===== src/rtl/fir_mac_engine.sv =====
// fir_mac_engine
//   Sequential FIR stage. It has one multiplier and a TAPS-deep sample
//   delay line. Each accepted sample takes TAPS clocks, one tap per clock.
//   The accumulator is shifted right arithmetically by SHIFT and then
//   saturated to DATA_W bits. The result goes out with a one-cycle
//   out_valid pulse.
//
// Ports
//   clk        rising-edge clock
//   rst        asynchronous active-high reset
//   in_valid   sample present on in_data
//   in_data    signed input sample (DATA_W)
//   in_ready   engine idle, so a sample is taken this cycle
//   coef_we    coefficient write strobe (honoured only while idle)
//   coef_addr  tap index to write
//   coef_data  signed coefficient (COEF_W, SHIFT fraction bits)
//   out_valid  one-cycle pulse marking a new out_data
//   out_data   signed saturated result; holds until the next result
module fir_mac_engine #(
  parameter int DATA_W = 8,
  parameter int COEF_W = 8,
  parameter int TAPS   = 4,
  parameter int SHIFT  = 6,
  localparam int ADDR_W = (TAPS > 1) ? $clog2(TAPS) : 1
) (
  input  logic                     clk,
  input  logic                     rst,
  input  logic                     in_valid,
  input  logic signed [DATA_W-1:0] in_data,
  output logic                     in_ready,
  input  logic                     coef_we,
  input  logic [ADDR_W-1:0]        coef_addr,
  input  logic signed [COEF_W-1:0] coef_data,
  output logic                     out_valid,
  output logic signed [DATA_W-1:0] out_data
);

  localparam int PROD_W = DATA_W + COEF_W;
  localparam int ACC_W  = DATA_W + COEF_W + $clog2(TAPS);

  typedef enum logic {IDLE, MAC} state_t;

  state_t                   state;
  logic signed [DATA_W-1:0] x [TAPS];
  logic signed [COEF_W-1:0] c [TAPS];
  logic signed [ACC_W-1:0]  acc;
  logic [ADDR_W-1:0]        idx;

  logic                     accept;
  logic                     coef_wr;
  logic signed [PROD_W-1:0] prod;
  logic signed [ACC_W-1:0]  prod_ext;
  logic signed [ACC_W-1:0]  acc_sum;
  logic signed [ACC_W-1:0]  acc_shr;
  logic signed [ACC_W-1:0]  sat_max;
  logic signed [ACC_W-1:0]  sat_min;
  logic signed [DATA_W-1:0] sat_val;

  assign in_ready = (state == IDLE);
  assign accept   = in_ready && in_valid;
  // Addresses past the last tap are dropped. The compare is done in int
  // width so that it also works when TAPS is not a power of two.
  assign coef_wr  = in_ready && coef_we && (int'(coef_addr) < TAPS);

  assign sat_max = ACC_W'(2 ** (DATA_W - 1) - 1);
  assign sat_min = ACC_W'(-(2 ** (DATA_W - 1)));

  always_comb begin
    // Both operands are sign-extended to the product width before the
    // multiply, so the low PROD_W bits hold the exact signed product.
    prod     = PROD_W'(x[idx]) * PROD_W'(c[idx]);
    prod_ext = $signed({{(ACC_W - PROD_W){prod[PROD_W-1]}}, prod});
    // acc_sum already includes the current tap's product. On the final MAC
    // edge, the saturated output is taken from this value.
    acc_sum  = acc + prod_ext;
    acc_shr  = acc_sum >>> SHIFT;
    if (acc_shr > sat_max) begin
      sat_val = sat_max[DATA_W-1:0];
    end else if (acc_shr < sat_min) begin
      sat_val = sat_min[DATA_W-1:0];
    end else begin
      sat_val = acc_shr[DATA_W-1:0];
    end
  end

  always_ff @(posedge clk or posedge rst) begin
    if (rst) begin
      state     <= IDLE;
      acc       <= '0;
      idx       <= '0;
      out_valid <= 1'b0;
      out_data  <= '0;
      for (int k = 0; k < TAPS; k++) begin
        x[k] <= '0;
        c[k] <= '0;
      end
    end else begin
      out_valid <= 1'b0;
      // A write on the accept edge lands before the first MAC edge, so the
      // computation that starts on that edge uses the new coefficient.
      if (coef_wr) begin
        c[coef_addr] <= coef_data;
      end
      case (state)
        IDLE: begin
          if (accept) begin
            x[0] <= in_data;
            for (int k = 1; k < TAPS; k++) begin
              x[k] <= x[k-1];
            end
            acc   <= '0;
            idx   <= '0;
            state <= MAC;
          end
        end
        MAC: begin
          acc <= acc_sum;
          idx <= idx + ADDR_W'(1);
          if (idx == ADDR_W'(TAPS - 1)) begin
            out_data  <= sat_val;
            out_valid <= 1'b1;
            idx       <= '0;
            state     <= IDLE;
          end
        end
        default: state <= IDLE;
      endcase
    end
  end

endmodule


===== config.mk =====
export PLATFORM = ihp-sg13g2
export DESIGN_NAME = fir_mac_engine
export DESIGN_NICKNAME = d
export VERILOG_FILES = /design/src/rtl/fir_mac_engine.sv
export SDC_FILE = /design/constraint.sdc
export NUM_CORES = 1
export LEC_CHECK = 0
export ABC_AREA = 1
export BUFFER_PORTS_ARGS = -buffer_cell sg13g2_buf_1
export CAP_MARGIN = 20
export CORE_MARGIN = 20
export CORE_UTILIZATION = 45
export CTS_CLUSTER_SIZE = 5
export DETAILED_ROUTE_END_ITERATION = 16
export REMOVE_ABC_BUFFERS = 1
export SLEW_MARGIN = 25
export SYNTH_ARGS = -nofsm -noshare
export SYNTH_HDL_FRONTEND = slang
export SYNTH_SLANG_ARGS = --single-unit

===== constraint.sdc =====
create_clock -name clk -period 7.1 [get_ports clk]
set_clock_uncertainty 0.2 [all_clocks]
set_input_delay 0.355 -clock clk [delete_from_list [all_inputs] [get_ports clk]]
set_output_delay 0.355 -clock clk [all_outputs]
set_load 0.05 [all_outputs]

==> results of run 1 <==
through the flow:
stage | setup WS, ns | hold WS, ns
after detailed placement | 2.92 | 0.0782
final | 2.88 | 0.0290
after floorplan | 3.32 | 0.0607
after global routing | 2.40 | 0.00837
after CTS | 2.89 | 0.00514
after global placement | 2.99 | 0.0757
Yosys cell counts (4+ instances only):
| cell | instances |
|---|---|
| nand2_1 | 253 |
| nor2_1 | 144 |
| inv_1 | 143 |
| nand3_1 | 98 |
| dfrbpq_1 | 94 |
| o21ai_1 | 84 |
| xnor2_1 | 72 |
| a21oi_1 | 69 |
| xor2_1 | 57 |
| nand2_2 | 54 |
| nor2_2 | 27 |
| nand2b_1 | 23 |
| nor2b_1 | 23 |
| buf_1 | 18 |
| a21oi_2 | 13 |
| a21o_1 | 12 |
| and2_1 | 11 |
| nor3_1 | 11 |
| nand2b_2 | 7 |
| buf_8 | 5 |
| nand3b_1 | 5 |
| inv_2 | 4 |
| nor2b_2 | 4 |
worst max-delay path, delay by kind of cell, from the launching register on:
family / cells / cell delay (ns)
AO/OA/AOI/OAI: 3 / 0.40
XOR/XNOR: 6 / 0.96
buffers and inverters: 4 / 0.75
flip-flops: 1 / 0.23
AND/OR/NAND/NOR: 15 / 1.56
cell type report:
cell class                      count  area, sq um
Inverter                          152          893
Multi-Input combinational cell    976         9220
Clock buffer                       17          749
Timing Repair Buffer               84          619
Fill cell                        2016        16500
Clock inverter                      2         10.9
Sequential cell                    94         4600
final timing paths:
check / end / slack [ns] / cells past startpoint
hold reg to reg: acc[0]$_DFFE_PP0P_ / 0.08 / 1
min in group asynchronous: c[11]$_DFFE_PP0P_ / 0.14 / 2
setup / recovery: out_data[2]$_DFFE_PP0P_ / 2.88 / 28
hold / removal: x[27]$_DFFE_PP0P_ / 0.03 / 3
setup reg to reg: out_data[2]$_DFFE_PP0P_ / 2.88 / 28
max in group asynchronous: acc[5]$_DFFE_PP0P_ / 5.31 / 7
per-layer routing:
layer / track usage / vias up
Metal3: 0.125 / 107
Metal5: 0 / -
Metal4: 0.000871 / 0
Metal2: 0.174 / 3221
Metal1: - / 4142
registers in the layout (all words and copies together) (netlist names):
signal / cells
out_valid: 1
x: 32
c: 32
state: 1
idx: 2
out_data: 8
acc: 18
logic make-up after synthesis:
| kind of cell | Yosys count | synth area share |
|---|---|---|
| AOI/OAI and AO/OA | 180 | 0.115 |
| xor gates and xnor gates | 129 | 0.123 |
| buffers and inverters | 184 | 0.0889 |
| DFF | 94 | 0.304 |
| muxes | 3 | 0.00359 |
| and+or+nand+nor | 664 | 0.365 |
==> results_dict.tcl, run 1 <==
set metrics [dict create \
    status "finished with violations" \
    violations "fanout limit" \
    nNetsFinal 1347 \
    ant_nets 0 \
    ys_types 34 \
    worstPathRequired_ns 7.08 \
    wl_metal4_um 717 \
    routedWlPerCell_um 20.6 \
    io_pins 32 \
    cts_tree "built" \
    die_y_um 224 \
    crit_top_cell "nand2_2" \
    relSlewSlack 0.807 \
    fmax_ghz 0.237 \
    grt_max_degree 17 \
    die_x_um 224 \
    dpl.cell_count 1305 \
    criticalPathCategory "reg2reg" \
    hold_class "in2reg" \
    final_area_sq_mm 0.0161 \
    r2r_start "idx[0]$_DFFE_PP0P_" \
    yosys.area.top_type "dfrbpq_1" \
    row_count 47 \
    cts.sinks 94 \
    drive_gt1_frac 0.100 \
    fin_setup_tns_ns 0 \
    core_area_sq_mm 0.0326 \
    metal3_length_mm 12.6 \
    numCtsBuffers 17 \
    critPathLaunchType "flip-flop" \
    vias 7470 \
    critPathMaxStageDelay_ns 0.36 \
    hp-start "in_data[3]" \
    cts_buffer_depth 2 \
    crit_arrival_ns 4.20 \
    synth_area_sq_mm 0.0152 \
    drtIter0Drc 235 \
    cts_resized 0 \
    avgSynthCellArea_sq_um 12.1 \
    start_util 0.466 \
    gp_congestion 0.499 \
    clk_latency_ns 0.30 \
    viasPerCell 5.64 \
    fin_cells 1325 \
    hold_viol 0 \
    metal2Wirelength_mm 14.1 \
    hold_buffers 0 \
    synthTopCellsByArea "dfrbpq_1 (30%), nand2_1 (12%), nor2_1 (6.9%)" \
    yosysWarningCount 1 \
    drv_cap 0 \
    dp_hpwl_mm 22.5 \
    area_delta_synth_final_pct 6.09 \
    totalWireLength_mm 27.3 \
    yosys.area.top_type_share 0.304 \
    numPortBuffers 31 \
    ys.flop_type "dfrbpq_1" \
    post-route-util 0.494 \
    grt-ovfl-total 0 \
    final_common_cell "nand2_1" \
    grt_usage 0.0736 \
    cp_slowest_cell "nor2b_1" \
    drcViolationCount 0 \
    netlist_instances 1254 \
    htree_levels 4 \
    post-route-min-period_ns 4.22 \
    postPlaceCellArea_sq_mm 0.0153 \
    tightest_slew_ns 0.483 \
    drv_fanout 1 \
    yosys_register_bits 94 \
    drv_slew 0 \
    period_share 0.595 \
    critical_path.max_fanout 8 \
    rsz0062_at_grt "false" \
    cts_setup_buffers 0 \
    antenna_cells 0 \
    cts-root-buf "buf_8" \
    grt_pass1_wl_mm 44.1 \
    top_layer_used "Metal4" \
    cp-startpoint "idx[0]$_DFFE_PP0P_" \
    first_pass_iters 5 \
    antenna_found_initial 0 \
    setup_viol 0 \
    final_cell_mix "nand2_1 (253), inv_1 (145), nor2_1 (144)" \
    well_tap_count 0 \
    dieArea_sq_mm 0.0500 \
    endpoint_kind "flip-flop" \
    clk_pin_slew_worst_paths_ns 0.03 \
    yosysSeqAreaShare 0.304 \
    first_global_vias 7519 \
]
Power of run 1 is not shown: default switching activity piles up to over one toggle a cycle in this logic, so the estimate is an artifact.
==> run 2, diff against run 1 <==
--- a/config.mk
+++ b/config.mk
@@ -5,7 +5,7 @@
 export SDC_FILE = /design/constraint.sdc
 export NUM_CORES = 1
 export LEC_CHECK = 0
-export ABC_AREA = 1
+export ABC_AREA = 0
 export BUFFER_PORTS_ARGS = -buffer_cell sg13g2_buf_1
 export CAP_MARGIN = 20
 export CORE_MARGIN = 20
==> constraint.sdc (replaced) <==
create_clock -name clk -period 4.3 [get_ports clk]
set_clock_uncertainty 0.2 [all_clocks]
set_input_delay 0.215 -clock clk [delete_from_list [all_inputs] [get_ports clk]]
set_output_delay 0.215 -clock clk [all_outputs]
set_load 0.05 [all_outputs]
==> run 2 against run 1 <==
Against the previous run: the run still ends with fanout limit unresolved; sequential share of layout area shrank 3.0 points; core utilization grew 2.1 points; non-clock buffer count grew 166; routed wire length rose by 12%; via count is 9.4% higher; critical path depth fell by 3; first-iteration DRC count rose by 110%; sequential cell count unchanged; area after synthesis is 5.2% higher; largest cell class unchanged.
==> results_dict.tcl, run 2 <==
set metrics [dict create \
    synthTopCellsByArea "dfrbpq_1 (29%), xnor2_1 (11%), mux2_1 (8.1%)" \
    drv_cap 0 \
    first_global_vias 7923 \
    clk_latency_ns 0.30 \
    wl_metal4_mm 1.31 \
    critPathLaunchType "flip-flop" \
    worstPathRequired_ns 4.26 \
    synth_most_common_cell "nand2_1" \
    fin_setup_tns_ns 0 \
    biggestRegsByFlops "c: 32 flops, x: 32 flops, acc: 18 flops" \
    antenna_found_initial 0 \
    tightest_slew_ns 1.00 \
    pre_cts_ws_ns -0.0602 \
    area_delta_synth_final_pct 12.4 \
    gp_congestion 0.504 \
    start_util 0.458 \
    dieArea_sq_mm 0.0521 \
    yosys_register_bits 94 \
    die_x_um 228 \
    first_pass_iters 5 \
    relSlewSlack 0.600 \
    numPortBuffers 31 \
    grt-ovfl-total 0 \
    synth_area_sq_mm 0.0160 \
    viasPerCell 6.33 \
    grt_max_degree 17 \
    htree_levels 4 \
    yosys.area.top_type_share 0.288 \
    status "finished with violations" \
    criticalPathCategory "reg2reg" \
    yosysSeqAreaShare 0.288 \
    final_cell_mix "buf_1 (196), xnor2_1 (124), nand2_1 (123)" \
    ant_nets 0 \
    ys_types 37 \
    avgSynthCellArea_sq_um 14.4 \
    metal3_length_mm 14.1 \
    routedWlPerCell_um 23.8 \
    cts.sinks 94 \
    antenna_cells 0 \
    drv_fanout 1 \
    period_share 0.946 \
    hold_viol 0 \
    fmax_ghz 0.246 \
    cts-root-buf "buf_8" \
    drcViolationCount 0 \
    endpoint_kind "flip-flop" \
    dpl.cell_count 1164 \
    numCtsBuffers 17 \
    netlist_instances 1105 \
    die_y_um 228 \
    drv_slew 0 \
    cts_buffer_depth 2 \
    row_count 49 \
    crit_arrival_ns 4.03 \
    well_tap_count 0 \
    yosys.area.top_type "dfrbpq_1" \
    nNetsFinal 1313 \
    ys.flop_type "dfrbpq_1" \
    post-route-min-period_ns 4.07 \
    post-route-util 0.515 \
    drive_gt1_frac 0.0635 \
    fin_cells 1291 \
    setup_ws_ns 0.233 \
    yosysWarningCount 1 \
    top_layer_used "Metal5" \
    hold_class "reg2reg" \
    synth_commonest_cells "nand2_1 (127), xnor2_1 (124), dfrbpq_1 (94)" \
    critical_path.max_fanout 8 \
    totalWireLength_mm 30.7 \
    clk_pin_slew_worst_paths_ns 0.03 \
    grt_usage 0.0766 \
    drtIter0Drc 501 \
    dp_hpwl_mm 23.7 \
    vias 8170 \
    cts_tree "built" \
    violations "fanout limit" \
    setup_viol 0 \
    final_common_cell "buf_1" \
    metal2Wirelength_mm 15.3 \
    core_area_sq_mm 0.0349 \
    io_pins 32 \
    grt_pass1_wl_mm 47.8 \
]
## run 2: logic make-up after synthesis
family	count (synthesis)	synth area share
XOR/XNOR	157	0.143
AO/OA/AOI/OAI	244	0.159
AND/OR/NAND/NOR	392	0.211
flip-flops	94	0.288
multiplexers	87	0.119
buffers and inverters	131	0.0803
## run 2: final timing paths
check / startpoint / endpoint / slack [ns] / cells past startpoint
max: idx[1]$_DFFE_PP0P_ / out_data[4]$_DFFE_PP0P_ / 0.23 / 25
min: out_data[7]$_DFFE_PP0P_ / out_data[7]$_DFFE_PP0P_ / 0.10 / 2
max reg2reg: idx[1]$_DFFE_PP0P_ / out_data[4]$_DFFE_PP0P_ / 0.23 / 25
min reg2reg: out_data[7]$_DFFE_PP0P_ / out_data[7]$_DFFE_PP0P_ / 0.10 / 2
max in group asynchronous: rst / out_data[3]$_DFFE_PP0P_ / 2.45 / 7
min in group asynchronous: rst / c[24]$_DFFE_PP0P_ / 0.38 / 3
## run 2: stage by stage
| stage | hold slack, ns | instance area [sq um] |
|---|---|---|
| 2_1_floorplan | 0.0823 | 14900 |
| 3_3_place_gp | 0.0929 | 16000 |
| 3_5_place_dp | 0.0990 | 16000 |
| 4_1_cts | 0.110 | 17200 |
| 5_1_grt | 0.128 | 17900 |
| 6_report | 0.104 | 17900 |
## run 2: metal layers
layer,global-route usage,vias to the layer above
Metal5,0,-
Metal4,0.00152,2
Metal3,0.132,197
Metal2,0.178,3710
Metal1,-,4261
## run 2: critical path: stages, from the launching register on
cell and delay [ns]:
dfrbpq_1 0.18, buf_4 0.15, mux4_1 0.32, buf_1 0.10, buf_1 0.12, xor2_1 0.16
a21oi_1 0.14, o21ai_1 0.17, nand2b_2 0.10, xnor2_1 0.13, nand3_1 0.19, and2_2 0.16
xnor2_1 0.14, xnor2_1 0.22, nor2_1 0.10, a221oi_1 0.16, buf_2 0.13, a221oi_1 0.09
nor4_2 0.22, o21ai_1 0.13, xnor2_1 0.13, buf_1 0.09, a221oi_1 0.13, buf_2 0.15
nand2b_1 0.09, a22oi_1 0.06
## run 2: final cells by class
type | count | area, sq um
inverter | 48 | 263
sequential | 94 | 4600
multi-input combinational | 880 | 10200
timing repair buffer | 250 | 2160
clock buffer | 17 | 749
clock inverter | 2 | 10.9
fill | 2005 | 16900
## run 2: timing repair
action | 4_1_cts | 5_1_grt
gates resized for setup | 0 | 37
cloned | 0 | 0
endpoints found under the hold margin | 45 | 0
setup endpoints to repair | 7 | 11
hold buffers | 18 | 0
pin swaps | 5 | 51
setup buffers | 7 | 84
Power of run 2 is left out for the same reason.
==> run 3, diff against run 2 <==
==> constraint.sdc (replaced) <==
create_clock -name clk -period 4.3 [get_ports clk]
set_clock_uncertainty 0.2 [all_clocks]
set_input_delay 0.215 -clock clk [delete_from_list [all_inputs] [get_ports clk]]
set_output_delay 0.215 -clock clk [all_outputs]
set_load 0.01 [all_outputs]
==> run 3 against run 2 <==
Against the previous run: the flow still finishes with violations (fanout limit); hold slack gained 0.0019 ns; via count shrank 2.2%; cell count shrank 3.0%; cell area shrank 2.2%; critical path depth shrank 1; die area is the same; register-to-register slack lost 0.02 ns; fmax shrank 0.59%; worst setup slack lost 0.024 ns; clock-buffer cell count is the same; sequential cell count is the same; routed wire length shrank 0.39%.
==> results_dict.tcl, run 3 (synthesis results as in run 2) <==
set metrics [dict create \
    clk_pin_slew_worst_paths_ns 0.03 \
    first_global_vias 7724 \
    whs_ns 0.106 \
    regToRegSetupSlack_ns 0.21 \
    setup_ws_ns 0.208 \
    numCtsBuffers 17 \
    die_x_um 228 \
    setup_viol 0 \
    viasPerCell 6.38 \
    ant_nets 0 \
    critPathMaxStageDelay_ns 0.25 \
    drv_fanout 1 \
    cp_slowest_cell "dfrbpq_2" \
    critPathLaunchType "flip-flop" \
    multiInputGateArea_sq_mm 0.0101 \
    nNetsFinal 1274 \
    worstPathRequired_ns 4.26 \
    hp-start "out_data[7]$_DFFE_PP0P_" \
    fillCellCount 2016 \
    pre_cts_ws_ns -0.136 \
    dieArea_sq_mm 0.0521 \
    violations "fanout limit" \
    drcViolationCount 0 \
    r2r_start "idx[1]$_DFFE_PP0P_" \
    period_share 0.952 \
    io_pins 32 \
    rr_worst_depth 24 \
    dpl.cell_count 1152 \
    clk_latency_ns 0.31 \
    grt-ovfl-total 0 \
    cts.sinks 94 \
    fin_cells 1252 \
    post-route-min-period_ns 4.09 \
    biggestRegsByFlops "c: 32 flops, x: 32 flops, acc: 18 flops" \
    antenna_found_initial 0 \
    crit_chain "buf_4 -> mux4_1 -> buf_2 -> a22oi_1 -> o21ai_1 -> buf_1 -> and2_1 -> o21ai_1 -> a221oi_1 -> or2_1 -> a21o_1 -> nand2_1 -> xnor2_1 -> nor3_2 -> a221oi_1 -> buf_2 -> a221oi_1 -> nor4_2 -> o21ai_1 -> a21o_1 -> a221oi_1 -> buf_2 -> nand2b_1 -> a22oi_1" \
    final_common_cell "buf_1" \
    r2r_end "out_data[2]$_DFFE_PP0P_" \
    grt_usage 0.0759 \
    start_util 0.458 \
    grt_pass1_wl_mm 47.1 \
    fmax_ghz 0.244 \
    totalWireLength_mm 30.6 \
    crit_top_cell "a221oi_1" \
    critical_path.max_fanout 8 \
    endpoint_kind "flip-flop" \
    dp_hpwl_mm 23.5 \
    cts-root-buf "buf_8" \
    vias 7988 \
    grt_max_degree 17 \
    drv_slew 0 \
    hold_viol 0 \
    status "finished with violations" \
    final_cell_mix "buf_1 (163), nand2_1 (124), xnor2_1 (124)" \
    holdPathEnd "out_data[7]$_DFFE_PP0P_" \
    hold_depth 2 \
    die_y_um 228 \
    drv_cap 0 \
    core_area_sq_mm 0.0349 \
    htree_levels 4 \
    gp_congestion 0.502 \
    drtIter0Drc 388 \
    cts_buffer_depth 2 \
    first_pass_iters 4 \
    hold_class "reg2reg" \
    regArea_sq_mm 0.00461 \
    cts_tree "built" \
    tightest_slew_ns 1.06 \
    drive_gt1_frac 0.0559 \
    crit_arrival_ns 4.05 \
    routedWlPerCell_um 24.5 \
    numPortBuffers 31 \
    row_count 49 \
    well_tap_count 0 \
    relSlewSlack 0.579 \
    area_delta_synth_final_pct 10.0 \
    antenna_cells 0 \
    criticalPathCategory "reg2reg" \
]
run 3: cell count changes in the layout (fill, tap and decap cells not counted), sizes merged:
cell,delta
buf,-39
run 3: worst max-delay path: cells and delay by family, from the launching register on:
kind | cells | cell delay (ns)
mux | 1 | 0.23
flops | 1 | 0.25
simple gates | 6 | 0.78
buf+inv | 5 | 0.80
xor+xnor | 1 | 0.23
compound gates | 11 | 1.46
run 3: per-stage QoR:
step	utilization	area, sq um	TNS [ns]
2_1_floorplan	-	14900	-0.265
3_3_place_gp	0.457	15900	-0.257
3_5_place_dp	0.457	15900	-0.915
4_1_cts	0.488	17000	0
5_1_grt	0.504	17600	-0.188
6_report	0.504	17600	0
run 3: how the worst max path moves through the flow:
stage                            start                       to  slack, ns  cells past startpoint
finish              idx[1]$_DFFE_PP0P_  out_data[2]$_DFFE_PP0P_       0.21                     24
floorplan           idx[0]$_DFFE_PP0P_  out_data[0]$_DFFE_PP0P_      -0.04                     18
detailed placement  idx[1]$_DFFE_PP0P_  out_data[2]$_DFFE_PP0P_      -0.14                     21
CTS                 idx[0]$_DFFE_PP0P_  out_data[2]$_DFFE_PP0P_       0.02                     24
global route        idx[0]$_DFFE_PP0P_  out_data[3]$_DFFE_PP0P_      -0.06                     24
global placement    idx[1]$_DFFE_PP0P_  out_data[5]$_DFFE_PP0P_      -0.04                     21
run 3: what timing repair did:
| item | in CTS | in global routing |
|---|---|---|
| endpoints found under the setup margin | 7 | 11 |
| setup buffers | 3 | 60 |
| resized for setup | 0 | 22 |
| endpoints found under the hold margin | 44 | 0 |
| pin swaps | 2 | 28 |
| hold buffers | 18 | 0 |
run 3: per-layer routing:
| metal | routed length (um) | GRT usage |
|---|---|---|
| Metal5 | 54 | 0 |
| Metal4 | 851 | 0.000931 |
| Metal3 | 14100 | 0.130 |
| Metal2 | 15600 | 0.178 |
run 3: cell type report:
class | count | area share
clock buffers | 17 | 0.0427
clock inverters | 2 | 0.000620
multi-input cells | 880 | 0.576
inverters | 48 | 0.0150
repair buffers | 211 | 0.103
flip-flops and latches | 94 | 0.262
Power of run 3 is left out for the same reason.
